===== config.mk =====
export PLATFORM = ihp-sg13g2
export DESIGN_NAME = cdb_arbiter
export DESIGN_NICKNAME = d
export VERILOG_FILES = /design/src/rtl/cdb_arbiter.sv
export SDC_FILE = /design/constraint.sdc
export NUM_CORES = 1
export LEC_CHECK = 0
export BUFFER_PORTS_ARGS = -buffer_cell sg13g2_buf_2
export CAP_MARGIN = 10
export CORE_MARGIN = 20
export CORE_UTILIZATION = 49
export CTS_CLUSTER_DIAMETER = 60
export DETAILED_ROUTE_END_ITERATION = 10
export PLACE_DENSITY = 0.88
export SYNTH_ARGS = -nofsm -noshare
export SYNTH_HDL_FRONTEND = slang
export SYNTH_SLANG_ARGS = --single-unit

===== constraint.sdc =====
create_clock -name clock -period 2.9 [get_ports clock]
set_input_delay 0.58 -clock clock [delete_from_list [all_inputs] [get_ports clock]]
set_output_delay 0.58 -clock clock [all_outputs]
set_load 0.1 [all_outputs]

===== src/rtl/cdb_arbiter.sv =====
// cdb_arbiter: round-robin arbiter granting the Common Data Bus to one FU per cycle.
// Optional macro CDB_STALL_CNT_EN adds per-FU saturating stall counters on port stall_cnt.
module cdb_arbiter #(
  parameter int N_UNITS = 4,
  parameter int DATA_W  = 32,
  parameter int TAG_W   = 6,
  parameter int STALL_W = 8
) (
  input  logic                        clock,
  input  logic                        reset_n,
  input  logic [N_UNITS-1:0]          unit_rts,
  input  logic [N_UNITS*DATA_W-1:0]   unit_data,
  input  logic [N_UNITS*TAG_W-1:0]    unit_source,
  output logic [N_UNITS-1:0]          unit_xmit,
  output logic [DATA_W-1:0]           CDB_data,
  output logic [TAG_W-1:0]            CDB_source,
  output logic                        CDB_write,
  output logic [$clog2(N_UNITS)-1:0]  grant_id,
  output logic                        error
`ifdef CDB_STALL_CNT_EN
  ,
  output logic [N_UNITS*STALL_W-1:0]  stall_cnt
`endif
);

  localparam int IDX_W = $clog2(N_UNITS);

  logic [IDX_W-1:0]   rr_ptr_r;
  logic [IDX_W-1:0]   last_grant_r;
  logic               last_grant_valid_r;

  logic [N_UNITS-1:0] eligible_s;
  logic [N_UNITS-1:0] win_onehot_s;
  logic               win_found_s;
  logic [IDX_W-1:0]   win_idx_s;
  logic [DATA_W-1:0]  win_data_s;
  logic [TAG_W-1:0]   win_source_s;
  logic               win_tag_ok_s;
  logic [IDX_W-1:0]   rr_next_s;

  function automatic logic [IDX_W-1:0] wrap_add(input logic [IDX_W-1:0] base, input int offs);
    int sum;
    sum = int'(base) + offs;
    if (sum >= N_UNITS) begin
      sum = sum - N_UNITS;
    end else begin
      sum = sum;
    end
    return IDX_W'(sum);
  endfunction

  // Previous winner is masked for one cycle while it is still dropping rts.
  always_comb begin
    eligible_s = '0;
    for (int i = 0; i < N_UNITS; i++) begin
      eligible_s[i] = unit_rts[i] & ~(last_grant_valid_r & (last_grant_r == IDX_W'(i)));
    end
  end

  // Round-robin scan starting at rr_ptr; first eligible index wins.
  always_comb begin
    win_found_s = 1'b0;
    win_idx_s   = '0;
    for (int k = 0; k < N_UNITS; k++) begin
      win_idx_s   = (eligible_s[wrap_add(rr_ptr_r, k)] && !win_found_s) ? wrap_add(rr_ptr_r, k) : win_idx_s;
      win_found_s = win_found_s | eligible_s[wrap_add(rr_ptr_r, k)];
    end
    win_data_s             = unit_data[int'(win_idx_s)*DATA_W +: DATA_W];
    win_source_s           = unit_source[int'(win_idx_s)*TAG_W +: TAG_W];
    win_tag_ok_s           = (win_source_s != TAG_W'(0));
    win_onehot_s           = '0;
    win_onehot_s[win_idx_s] = win_found_s;
    rr_next_s              = (win_idx_s == IDX_W'(N_UNITS - 1)) ? IDX_W'(0) : win_idx_s + IDX_W'(1);
  end

  // Registered broadcast, grant and arbitration state.
  always_ff @(posedge clock or negedge reset_n) begin
    if (!reset_n) begin
      unit_xmit          <= '0;
      CDB_data           <= '0;
      CDB_source         <= '0;
      CDB_write          <= 1'b0;
      grant_id           <= '0;
      error              <= 1'b0;
      rr_ptr_r           <= '0;
      last_grant_r       <= '0;
      last_grant_valid_r <= 1'b0;
    end else if (win_found_s) begin
      unit_xmit          <= win_onehot_s;
      CDB_data           <= win_data_s;
      CDB_source         <= win_source_s;
      // A tag-0 winner still drains via xmit but never reaches the bus.
      CDB_write          <= win_tag_ok_s;
      grant_id           <= win_idx_s;
      error              <= error | ~win_tag_ok_s;
      rr_ptr_r           <= rr_next_s;
      last_grant_r       <= win_idx_s;
      last_grant_valid_r <= 1'b1;
    end else begin
      unit_xmit          <= '0;
      CDB_write          <= 1'b0;
      last_grant_valid_r <= 1'b0;
    end
  end

`ifdef CDB_STALL_CNT_EN
  // Per-FU saturating count of cycles spent requesting without a grant.
  always_ff @(posedge clock or negedge reset_n) begin
    if (!reset_n) begin
      stall_cnt <= '0;
    end else begin
      for (int i = 0; i < N_UNITS; i++) begin
        if (win_found_s && (win_idx_s == IDX_W'(i))) begin
          stall_cnt[i*STALL_W +: STALL_W] <= '0;
        end else if (unit_rts[i] && (stall_cnt[i*STALL_W +: STALL_W] != {STALL_W{1'b1}})) begin
          stall_cnt[i*STALL_W +: STALL_W] <= stall_cnt[i*STALL_W +: STALL_W] + STALL_W'(1);
        end
      end
    end
  end
`endif

endmodule


; Yosys cells after proc, flatten, opt, wreduce, memory -nomap -nowiden
; Cells that the tools add are included.
[totals]
reg_bits = 49
input_bits = 158
output_inout_bits = 46
word_cells = 82
[classes]
addsub = 8
mul = 1
n_lt_le_gt_ge = 10
eq_ne = 4
n_shift = 2
n_mux = 22
n_bitwise = 18
reduce_logical = 9
[op_table]
columns = cell, count
row1 = $shiftx 128x8->32, 1
row2 = $shiftx 24x6->6, 1
row3 = $mux 2, 9
row4 = $lt 2x3->1 const B, 5
row5 = $ge 3x3->1 const B, 3
row6 = $and 1x1->1, 8
row7 = $bmux 1 s2, 4
row8 = $sub 2x1->2 const B, 4
row9 = $mux 1, 7
row10 = $add 2x2->3 const B, 2
row11 = $eq 2x2->1 const B, 3
row12 = $reduce_bool 6->1, 1
row13 = $not 1->1, 5
row14 = $and 4x4->4, 1
row15 = $logic_and 1x1->1, 4
row16 = $mul 2x2->4 const B, 1
row17 = $mux 4, 1
row18 = $or 1x1->1, 4
row19 = $add 2x1->3 const B, 1
row20 = $ge 2x3->1 const B, 1
row21 = $logic_not 1->1, 3
row22 = $add 2x1->2 const B, 1
row23 = $demux 1 s2, 1
row24 = $eq 2x1->1 const B, 1
row25 = 2 further kinds, 2

; Longest topological paths before layout
; Gate-level depths: netlist of the first run.
[depth]
word_depth = 17
depth_mapped = 10
depth_no_buf = 8

; Least setup slack after synthesis of the first run
; OpenSTA, ideal clock, no wires.
[synth_path]
path_kind = reg-to-reg
start = register last_grant_r[1]
end = register error
setup_time_ns = 0.121
t_arrival_ns = 1.745
t_required_ns = 2.779
setup_slack_ns = 1.033
stages_incl_launch_ff = 10
n_path_buf = 1
period_less_slack_ns = 1.867
path_cell_list = dfrbpq_1 > nand3b_1 > and2_1 > a22oi_1 > o21ai_1 > a21oi_2 > buf_4 > mux4_1 > nor4_2 > a21o_1
[synth_between]
elab_chain_cells = 16
word_cells_on_any_way = 42
classes_between = 1 x mul / 3 x eq/ne / 1 x shift / 12 x mux / 17 x bitwise / 8 x reduce/logical
[synth_rtl]
columns = item, line_no
row1 = from (decl), 29  ; logic [IDX_W-1:0] last_grant_r;
row2 = from (signal assigned), 97  ; last_grant_r <= win_idx_s;
row3 = $eq 2x1->1 (tied with other cells), 56  ; eligible_s[i] = unit_rts[i] & ~(last_grant_valid_r & (last_grant_r == IDX_W'(i)));
row4 = $and 1x1->1, 56
row5 = $not 1->1, 56
row6 = $and 1x1->1, 56
row7 = $bmux 1 s2, "65, 66"
row8 = $mux 1 (not written as such), "65, 66"
row9 = $logic_not 1->1 / $or 1x1->1 (equally long branches), "65, 66"
row10 = $logic_and 1x1->1 (tied with other cells), 65  ; win_idx_s = (eligible_s[wrap_add(rr_ptr_r, k)] && !win_found_s) ? wrap_add(rr_ptr_r, k) : win_idx_s;
row11 = $mux 2 (tied with other cells), 65
row12 = $mux 2 / $logic_and 1x1->1 (equally long branches), 65
row13 = $mux 2, 65
row14 = $mul 2x2->4, 69  ; win_source_s = unit_source[int'(win_idx_s)*TAG_W +: TAG_W];
row15 = $shiftx 24x6->6, 69
row16 = $reduce_bool 6->1, 70  ; win_tag_ok_s = (win_source_s != TAG_W'(0));
row17 = $not 1->1, 95  ; error <= error | ~win_tag_ok_s;
row18 = $or 1x1->1, 95
row19 = to (signal assigned), 95
row20 = to (decl), 19  ; output logic error
; Several ways; a longest one is shown, not always the timed one. The select of a mux whose other input is x is not followed.
; A chain may end at the register's enable or synchronous reset.

; Final worst setup path of the first run
; Same ends and word-level chain as after synthesis.

==> results of run 1 <==
-- routing by layer --
metal | vias up | track usage [%] | share of wire, %
Metal1 | 1647 | - | -
Metal2 | 1436 | 24.2 | 48
Metal3 | 104 | 17.5 | 49
Metal4 | 0 | 0.0873 | 2.8
Metal5 | - | 0 | 0
-- final cells by class --
class                      instances  share of cell area, %
clock inverter                     7                  0.509
sequential                        49                   32.1
multi-input combinational        228                   36.7
timing repair buffer             241                   28.4
inverter                           7                  0.534
clock buffer                       9                   1.75
-- registers in the layout (all words and copies together) (netlist names) --
signal              count
CDB_data               32
CDB_source              6
CDB_write               1
error                   1
last_grant_r            2
last_grant_valid_r      1
rr_ptr_r                2
unit_xmit               4
-- cells by family (layout without fill, tap and decap cells) --
group / after synthesis / in the layout / share of synthesized area, %
AO/OA/AOI/OAI: 93 / 93 / 19.6
buffers and inverters: 29 / 264 / 4.22
flip-flops: 49 / 49 / 44.7
multiplexers: 44 / 44 / 17.1
AND/OR/NAND/NOR: 91 / 91 / 14.4
-- how the worst max path moves through the flow --
stage / start / to / slack (ns) / depth (start not counted)
global placement: unit_rts[0] / CDB_data[15] / 0.68 / 10
finish: last_grant_r[1] / error / 0.73 / 9
global route: last_grant_r[1] / CDB_data[29] / 0.53 / 9
floorplan: last_grant_r[1] / error / 1.03 / 9
detailed placement: unit_rts[0] / CDB_data[21] / 0.65 / 10
CTS: last_grant_r[1] / CDB_data[16] / 0.75 / 9
-- stage by stage --
step / area, sq um / util [%]
2_1_floorplan: 5370 / -
3_3_place_gp: 7310 / 71.4
3_5_place_dp: 7310 / 71.4
4_1_cts: 7480 / 73.1
5_1_grt: 7480 / 73.1
6_report: 7480 / 73.1
-- power by group --
part / total, mW / switching, mW / internal, mW
Clock: 0.268 / 0.146 / 0.122
Combinational: 2.80 / 1.88 / 0.918
Sequential: 1.52 / 0.121 / 1.40
Total: 4.58 / 2.15 / 2.44
-- layout by cell type, fill, tap and decap left out --
cell,netlist,routed
dfrbpq_1,49,49
nor2_2,1,1
nand3_1,3,3
a21oi_2,1,1
nor4_2,1,1
a21oi_1,37,37
a221oi_1,34,34
a21o_1,3,3
nand2b_1,1,1
and3_1,1,1
nor3_1,1,1
nor2b_1,3,3
a22oi_1,6,6
inv_2,1,1
buf_4,2,10
mux4_1,6,6
inv_1,6,13
mux2_1,38,38
nand3b_1,2,2
nand2_1,8,8
o21ai_1,12,12
and2_1,35,35
buf_1,13,37
buf_2,7,203
nor2_1,35,35
==> summary.txt, run 1 <==
Routing
  – Metal4 WL: between 400 and 500 microns
  – Avg WL per Cell: just over 30 microns
  – Metal3 Routed Length: slightly above 8000 microns
  – Vias/cell: between 5 and 6
  – Total Wirelength: about 16000 microns
  – DR DRC count: 0
  – Final ANT Viol Nets: 0
  – DR vias: 3187
  – TritonRoute pass-1 iters: 4
  – Metal2 wire length: 7910 microns
  – DR iter-0 viols: approximately 220

CTS
  – Clk slew on worst S/H paths: 0.05 ns
  – Clk Latency, worst-skew pair: about 0.22 ns
  – Post_cts resized: 0
  – Clock sinks: between 40 and 50
  – Deepest clock path buffer count: 2
  – Root buffer cell: buf_4
  – CTS buffer count: 9
  – CTS tree: built
  – Max H-tree Level: 3
  – Hold-fix buffers, CTS: 0
  – Post-CTS Setup Inserts: 0

Yosys
  – Area contributors post-synth: dfrbpq_1 (45%), mux2_1 (13%), a221oi_1 (9.2%)
  – Post-synth top area share: about 45%
  – Net Count, Synth: 464
  – Commonest cells in the netlist: dfrbpq_1 (49), mux2_1 (38), a21oi_1 (37)
  – Synth Register Bits: roughly 50
  – Synth Flop Type: dfrbpq_1
  – Post-synth top area cell: dfrbpq_1
  – Avg Cell Area, Syn: 17.6 sq um
  – Synth cell types: 25
  – Seq/Total Area, Yosys: 44.7%
  – Most common cell in the netlist: dfrbpq_1
  – Synth warn: 1
  – Synthesized netlist cell count: roughly 310
  – Synthesized cell area: 5370 sq um

Power and ir drop
  – Leakage: 221 nW
  – Power per cell area: ~600 nW/um^2
  – Maximum vdd drop: 9.87 mV
  – Pwr Total: between 4 and 5 mW

Die
  – Die Y: 145 microns
  – Die ar.: around 21000 sq um
  – Num rows: 26
  – Tapcells: 0
  – Chip Width: around 140 microns
  – Core area: between 10000 and 15000 sq um
  – IO Pins: ~200
  – Starting density of the core: 52.5%

Critical path
  – CP required: 3.01 ns
  – Critical path buffer and inverter count: 2
  – Crit path max fanout: 8
  – RR Startpoint: last_grant_r[1]
  – CP Launch Type: flip-flop
  – R2R Setup Slk: ~0.73 ns
  – CP Class: flip-flop to flip-flop
  – Critical path arrival: around 2.3 ns
  – CP peak stage delay: 0.50 ns
  – Worst reg-to-reg path cell count: 9
  – Setup crit end kind: flip-flop
  – R2r endpoint: error
  – Max stage delay cell, worst path: a22oi_1
  – CP Cell Sequence: buf_1 -> nand2b_1 -> o21ai_1 -> o21ai_1 -> a22oi_1 -> buf_1 -> mux4_1 -> nor4_2 -> a21o_1
  – Delay-heaviest family, CP: compound AO/OA/AOI/OAI gates

Timing
  – Setup TNS: 0 ns
  – Worst setup margin: about 0.73 ns
  – Setup repair after global routing missed its margin: no
  – Final hold vios: 0
  – Max Clock Skew: approximately 0.0032 ns
  – Hold Worst Slack: 0.294 ns
  – Maximum clock frequency: 461 MHz
  – Final min period: between 2 and 2.5 ns
  – Max transition margin: about three quarters
  – Post-route clock period utilization: between 70% and 80%
  – Endpoints failing setup: 0
  – Slew @ Worst Pin: about 0.63 ns
  – Pins over their fanout limit: 0
  – Max-slew violation count: 0

Global route
  – Initial antenna violation count: 0
  – Grt ovf: 0
  – First-pass GRT wire length: roughly 24000 microns
  – Via count of the first global-routing pass: 3260
  – Largest net degree at the start of global routing: 9
  – Tot GR Track Use: 10.3%

Hold path
  – Hold Path Depth: 1
  – Hold WC Path Type: flip-flop to flip-flop
  – Hold path endpoint: error
  – Hold Startpoint: error

Final layout
  – N_diodes: 0
  – Seq. cell area: 2400 sq um
  – Syn-to-layout area delta: 39.2%
  – Net count, final: between 600 and 700
  – Footprint of the multi-input gates: about 2700 sq um
  – FILL cells: 500
  – Non-filler instance count after layout: around 540
  – Share of layout cells above drive strength 1: roughly 40%

Status
  – Status: finished, final reports clean

Place
  – Hpwl dp: roughly 14000 microns
  – Routability Congestion: ~0.63
  – Dpl cells: between 500 and 600
  – Pre-CTS setup slack: between 0.6 and 0.7 ns
  – # port buffers: approximately 200

Flow run
  – Max Cap Viol: 0
Note: power is estimated with default switching activity, not from simulation.
==> run 2: changes to the inputs <==
- CORE_UTILIZATION: 49 -> 46
- PLACE_DENSITY: 0.88 -> 0.83
- clock period: 2.9 -> 2.1 ns (I/O delays scaled with it)
==> run 2 against run 1 <==
  * Critical path type unchanged
  * Fmax grew 14%
  * Cell count up 2.0%
  * Sequential cell count stayed put
  * Via count rose by 2.8%
  * Clock power increased by 41%
==> summary.txt, run 2 (same netlist as run 1, synthesis figures left out) <==
Status
  – Status: finished, final reports clean

Hold path
  – Hold Path Depth: 1
  – Hold Startpoint: error
  – Hold WC Path Type: flip-flop to flip-flop

Timing
  – Worst setup margin: approximately 0.19 ns
  – Slew @ Worst Pin: approximately 0.56 ns
  – Maximum clock frequency: 523 MHz
  – Setup repair after global routing missed its margin: no
  – Post-route clock period utilization: 91.0%
  – Final min period: 1.91 ns
  – Max transition margin: between 70% and 80%
  – Max Clock Skew: about 0.0055 ns
  – Setup TNS: 0 ns
  – Max-slew violation count: 0
  – Endpoints failing setup: 0
  – Final hold vios: 0
  – Pins over their fanout limit: 0
  – Hold Worst Slack: between 0.3 and 0.4 ns

Critical path
  – Crit path depth: 11
  – CP Launch Type: flip-flop
  – CP Class: flip-flop to flip-flop
  – Crit path max fanout: 8
  – Worst Setup SP: last_grant_r[1]
  – CP required: roughly 2.2 ns
  – CP peak stage delay: 0.22 ns
  – RR Startpoint: last_grant_r[1]
  – R2R Setup Slk: 0.19 ns
  – Critical path buffer and inverter count: 3
  – CP most frequent cell: buf_1
  – Critical path arrival: 2.01 ns
  – Delay-heaviest family, CP: buffers and inverters
  – Max stage delay cell, worst path: dfrbpq_1
  – Worst reg-to-reg path cell count: 11
  – CP Cell Sequence: buf_1 -> nand3b_1 -> and2_1 -> a22oi_1 -> o21ai_1 -> a21oi_2 -> buf_1 -> buf_2 -> mux2_1 -> a221oi_1 -> a21oi_1
  – Setup crit end kind: flip-flop

Routing
  – TritonRoute pass-1 iters: 4
  – Final ANT Viol Nets: 0
  – Avg WL per Cell: approximately 30 microns
  – Vias/cell: around 5.9
  – DR iter-0 viols: between 200 and 250
  – Total Wirelength: roughly 17000 microns
  – DR vias: 3277
  – DR DRC count: 0

Die
  – Die Y: roughly 150 microns
  – Die ar.: about 22000 sq um
  – Starting density of the core: about half
  – Num rows: 27
  – Chip Width: 148 microns
  – Tapcells: 0
  – Core area: between 10000 and 15000 sq um
  – IO Pins: slightly above 200

Place
  – Dpl cells: 532
  – # port buffers: 203
  – Pre-CTS setup slack: 0.132 ns
  – Hpwl dp: 14500 microns
  – Routability Congestion: ~0.65
  – Placed Area: ~7400 sq um

Global route
  – Grt Metal3 use: approximately 17%
  – Routing usage on Metal2: 24.8%
  – First-pass GRT wire length: between 20000 and 25000 microns
  – Metal4 GRT Util: 0.192%
  – Via count of the first global-routing pass: 3409
  – Tot GR Track Use: 10.3%
  – Grt ovf: 0
  – Initial antenna violation count: 0
  – Largest net degree at the start of global routing: 9
  – Most Used Layer, Global Route: Metal2

Final layout
  – Non-filler instance count after layout: 552
  – Design area: about 7600 sq um
  – Reg with most FFs: CDB_data
  – Largest register FFs: 32
  – Biggest regs: CDB_data: 32 flops, CDB_source: 6 flops, unit_xmit: 4 flops
  – N_diodes: 0
  – Share of layout cells above drive strength 1: roughly two fifths
  – Commonest non-fill, non-tap cell in the layout: buf_2
  – Final core utilization: slightly below 70%
  – Net count, final: a little over 700
  – Commonest non-fill, non-tap cells in the layout: buf_2 (213), dfrbpq_1 (49), mux2_1 (38), a21oi_1 (37), buf_1 (37)
  – FILL cells: 523
  – Syn-to-layout area delta: 41.3%

CTS
  – Root buffer cell: buf_4
  – Clk slew on worst S/H paths: ~0.05 ns
  – Clk Latency, worst-skew pair: roughly 0.23 ns
  – CTS tree: built
  – Hold-fix buffers, CTS: 0
  – Max H-tree Level: 3
  – Clock sinks: between 40 and 50
  – CTS buffer count: 9
  – Deepest clock path buffer count: 2

Power and ir drop
  – Power per cell area: approximately 850 nW/um^2
  – Leakage: about 270 nW
  – Maximum vdd drop: between 10 and 15 mV
  – Pwr Total: 6.43 mW

Flow run
  – Max Cap Viol: 0
## run 2: area by class of cell
class | instances | area (sq um) | area share, %
sequential | 49 | 2400 | 31.6
clock buffer | 9 | 131 | 1.72
timing repair buffer | 252 | 2240 | 29.5
inverter | 7 | 39.9 | 0.526
multi-input combinational | 228 | 2750 | 36.2
clock inverter | 7 | 38.1 | 0.502
## run 2: final timing paths
path,end
max,CDB_data[6]
max reg2reg,CDB_data[6]
min reg2reg,error
min,error
min in group asynchronous,CDB_data[12]
max in group asynchronous,CDB_data[0]
## run 2: repair_timing
item	4_1_cts	5_1_grt
setup endpoints to repair	0	1
setup buffers	0	4
gates resized for setup	0	0
hold endpoints to repair	0	0
## run 2: per-layer routing
metal / wire length, microns / up-vias
Metal1: - / 1671
Metal2: 8670 / 1489
Metal3: 7890 / 117
Metal4: 487 / 0
Metal5: 0 / -
## run 2: report_power, final
group | total, mW | switching [mW] | internal (mW)
combinational | 3.95 | 2.62 | 1.33
clock | 0.378 | 0.210 | 0.168
sequential | 2.10 | 0.175 | 1.93
==> run 3: changes to the inputs <==
- clock period: 2.1 -> 1.9 ns (I/O delays scaled with it)
==> run 3 against run 2 <==
  * Clock power rose by 11%
  * Cell area rose by 0.12%
  * Register-to-register slack got worse by 0.02 ns
  * Routed wire length shrank 1.9%
  * Sequential share of layout area about the same
  * Sequential cell count is the same
  * Sequential power grew 10%
  * Utilization rose by 0.083 points
  * Fmax is 10% higher
  * Combinational power increased by 10%
  * Cell count is 0.18% lower
  * Via count decreased by 2.3%
  * Critical endpoint is now error
==> summary.txt, run 3 (same netlist as run 1, synthesis figures left out) <==
Critical path
  – Critical path buffer and inverter count: 2
  – Critical path arrival: around 1.9 ns
  – CP Class: flip-flop to flip-flop
  – CP Cell Sequence: nand2b_1 -> o21ai_1 -> buf_2 -> o21ai_1 -> a22oi_1 -> buf_2 -> mux4_1 -> nor4_2 -> a21o_1
  – CP peak stage delay: around 0.28 ns
  – Crit path max fanout: 8
  – CP required: 2.02 ns
  – Delay-heaviest family, CP: compound AO/OA/AOI/OAI gates
  – CP Launch Type: flip-flop
  – Setup crit end kind: flip-flop
  – Max stage delay cell, worst path: mux4_1

Final layout
  – Syn-to-layout area delta: 41.5%
  – Commonest non-fill, non-tap cell in the layout: buf_2
  – Largest register FFs: 32
  – Commonest non-fill, non-tap cells in the layout: buf_2 (213), dfrbpq_1 (49), mux2_1 (38), a21oi_1 (37)
  – Share of layout cells above drive strength 1: 41.6%
  – Reg with most FFs: CDB_data
  – Biggest regs: CDB_data: 32 flops, CDB_source: 6 flops, unit_xmit: 4 flops
  – Net count, final: 704
  – N_diodes: 0

Die
  – Core area: around 11000 sq um
  – Tapcells: 0
  – Num rows: 27
  – Die ar.: approximately 22000 sq um
  – Chip Width: 148 microns
  – Starting density of the core: between 40% and 50%
  – Die Y: approximately 150 microns
  – IO Pins: approximately 200

Routing
  – Metal4 WL: ~630 microns
  – Total Wirelength: about 17000 microns
  – TritonRoute pass-1 iters: 4
  – DR iter-0 viols: about 240
  – DR vias: 3203
  – DR DRC count: 0
  – Final ANT Viol Nets: 0
  – Vias/cell: about 5.8
  – Metal3 Routed Length: 7920 microns
  – Metal2 wire length: 8170 microns
  – Avg WL per Cell: a little over 30 microns

Place
  – Routability Congestion: about 0.64
  – Hpwl dp: 14300 microns
  – # port buffers: roughly 200

Timing
  – Setup TNS: 0 ns
  – Slew @ Worst Pin: 0.386 ns
  – Endpoints failing setup: 0
  – Pins over their fanout limit: 0
  – Setup repair after global routing missed its margin: no
  – Maximum clock frequency: around 580 MHz
  – Post-route clock period utilization: 91.3%
  – Final hold vios: 0
  – Max Clock Skew: between 0.006 and 0.007 ns
  – Max-slew violation count: 0
  – Max transition margin: between 80% and 90%
  – Final min period: 1.73 ns

CTS
  – Deepest clock path buffer count: 2
  – Clk slew on worst S/H paths: ~0.05 ns
  – CTS buffer count: 9
  – Max H-tree Level: 3
  – Root buffer cell: buf_4
  – Post_cts resized: 0
  – Clock sinks: between 40 and 50
  – Clk Latency, worst-skew pair: 0.24 ns
  – CTS tree: built

Power and ir drop
  – Maximum vdd drop: 12.4 mV
  – Leakage: 263 nW
  – Pwr Total: around 7 mW
  – Power per cell area: about 930 nW/um^2

Global route
  – First-pass GRT wire length: roughly 24000 microns
  – Tot GR Track Use: about a tenth
  – Initial antenna violation count: 0
  – Via count of the first global-routing pass: 3336
  – Largest net degree at the start of global routing: 9
  – Grt ovf: 0

Status
  – Status: finished, final reports clean

Flow run
  – Max Cap Viol: 0

Hold path
  – Hold WC Path Type: flip-flop to flip-flop
-- run 3: area by class of cell --
class                      instances  area (sq um)
clock buffer                       9           131
inverter                           7          39.9
clock inverter                     7          38.1
sequential                        49          2400
fill                             544          3370
multi-input combinational        228          2750
timing repair buffer             251          2250
-- run 3: repair_timing --
| item | CTS | global route |
|---|---|---|
| hold buffers | 0 | 0 |
| setup buffers | 0 | 2 |
| endpoints found under the setup margin | 0 | 6 |
-- run 3: metal layers --
layer / track usage (%) / vias to the layer above / share of wire [%]
Metal1: - / 1672 / -
Metal2: 24.6 / 1411 / 49
Metal3: 16.8 / 118 / 47
Metal4: 0 / 2 / 3.8
Metal5: 0 / - / 0.042
-- run 3: worst paths after layout --
path,startpoint,end,slack [ns],depth (start not counted)
worst max register to register,last_grant_r[1],error,0.17,9
max in group asynchronous,reset_n,CDB_data[0],1.00,3
min in group asynchronous,reset_n,CDB_data[18],0.34,1
worst min register to register,error,error,0.30,1
worst max-delay path,last_grant_r[1],error,0.17,9
worst min-delay path,error,error,0.30,1
-- run 3: metrics by stage --
stage	instance area [sq um]	utilization, %	setup slack [ns]	instances	hold WS [ns]
after floorplan	5370	-	0.0334	306	0.355
after global placement	7420	67.6	0.180	533	0.275
after detailed placement	7420	67.6	0.112	533	0.283
after CTS	7590	69.1	0.139	549	0.296
after global routing	7600	69.3	0.0152	551	0.310
final	7600	69.3	0.165	551	0.297
-- run 3: report_power, final --
| group | internal, mW | switching, mW | total [mW] |
|---|---|---|---|
| combinational | 1.49 | 2.86 | 4.36 |
| clock | 0.186 | 0.235 | 0.421 |
| sequential | 2.13 | 0.193 | 2.32 |
| total | 3.81 | 3.29 | 7.10 |
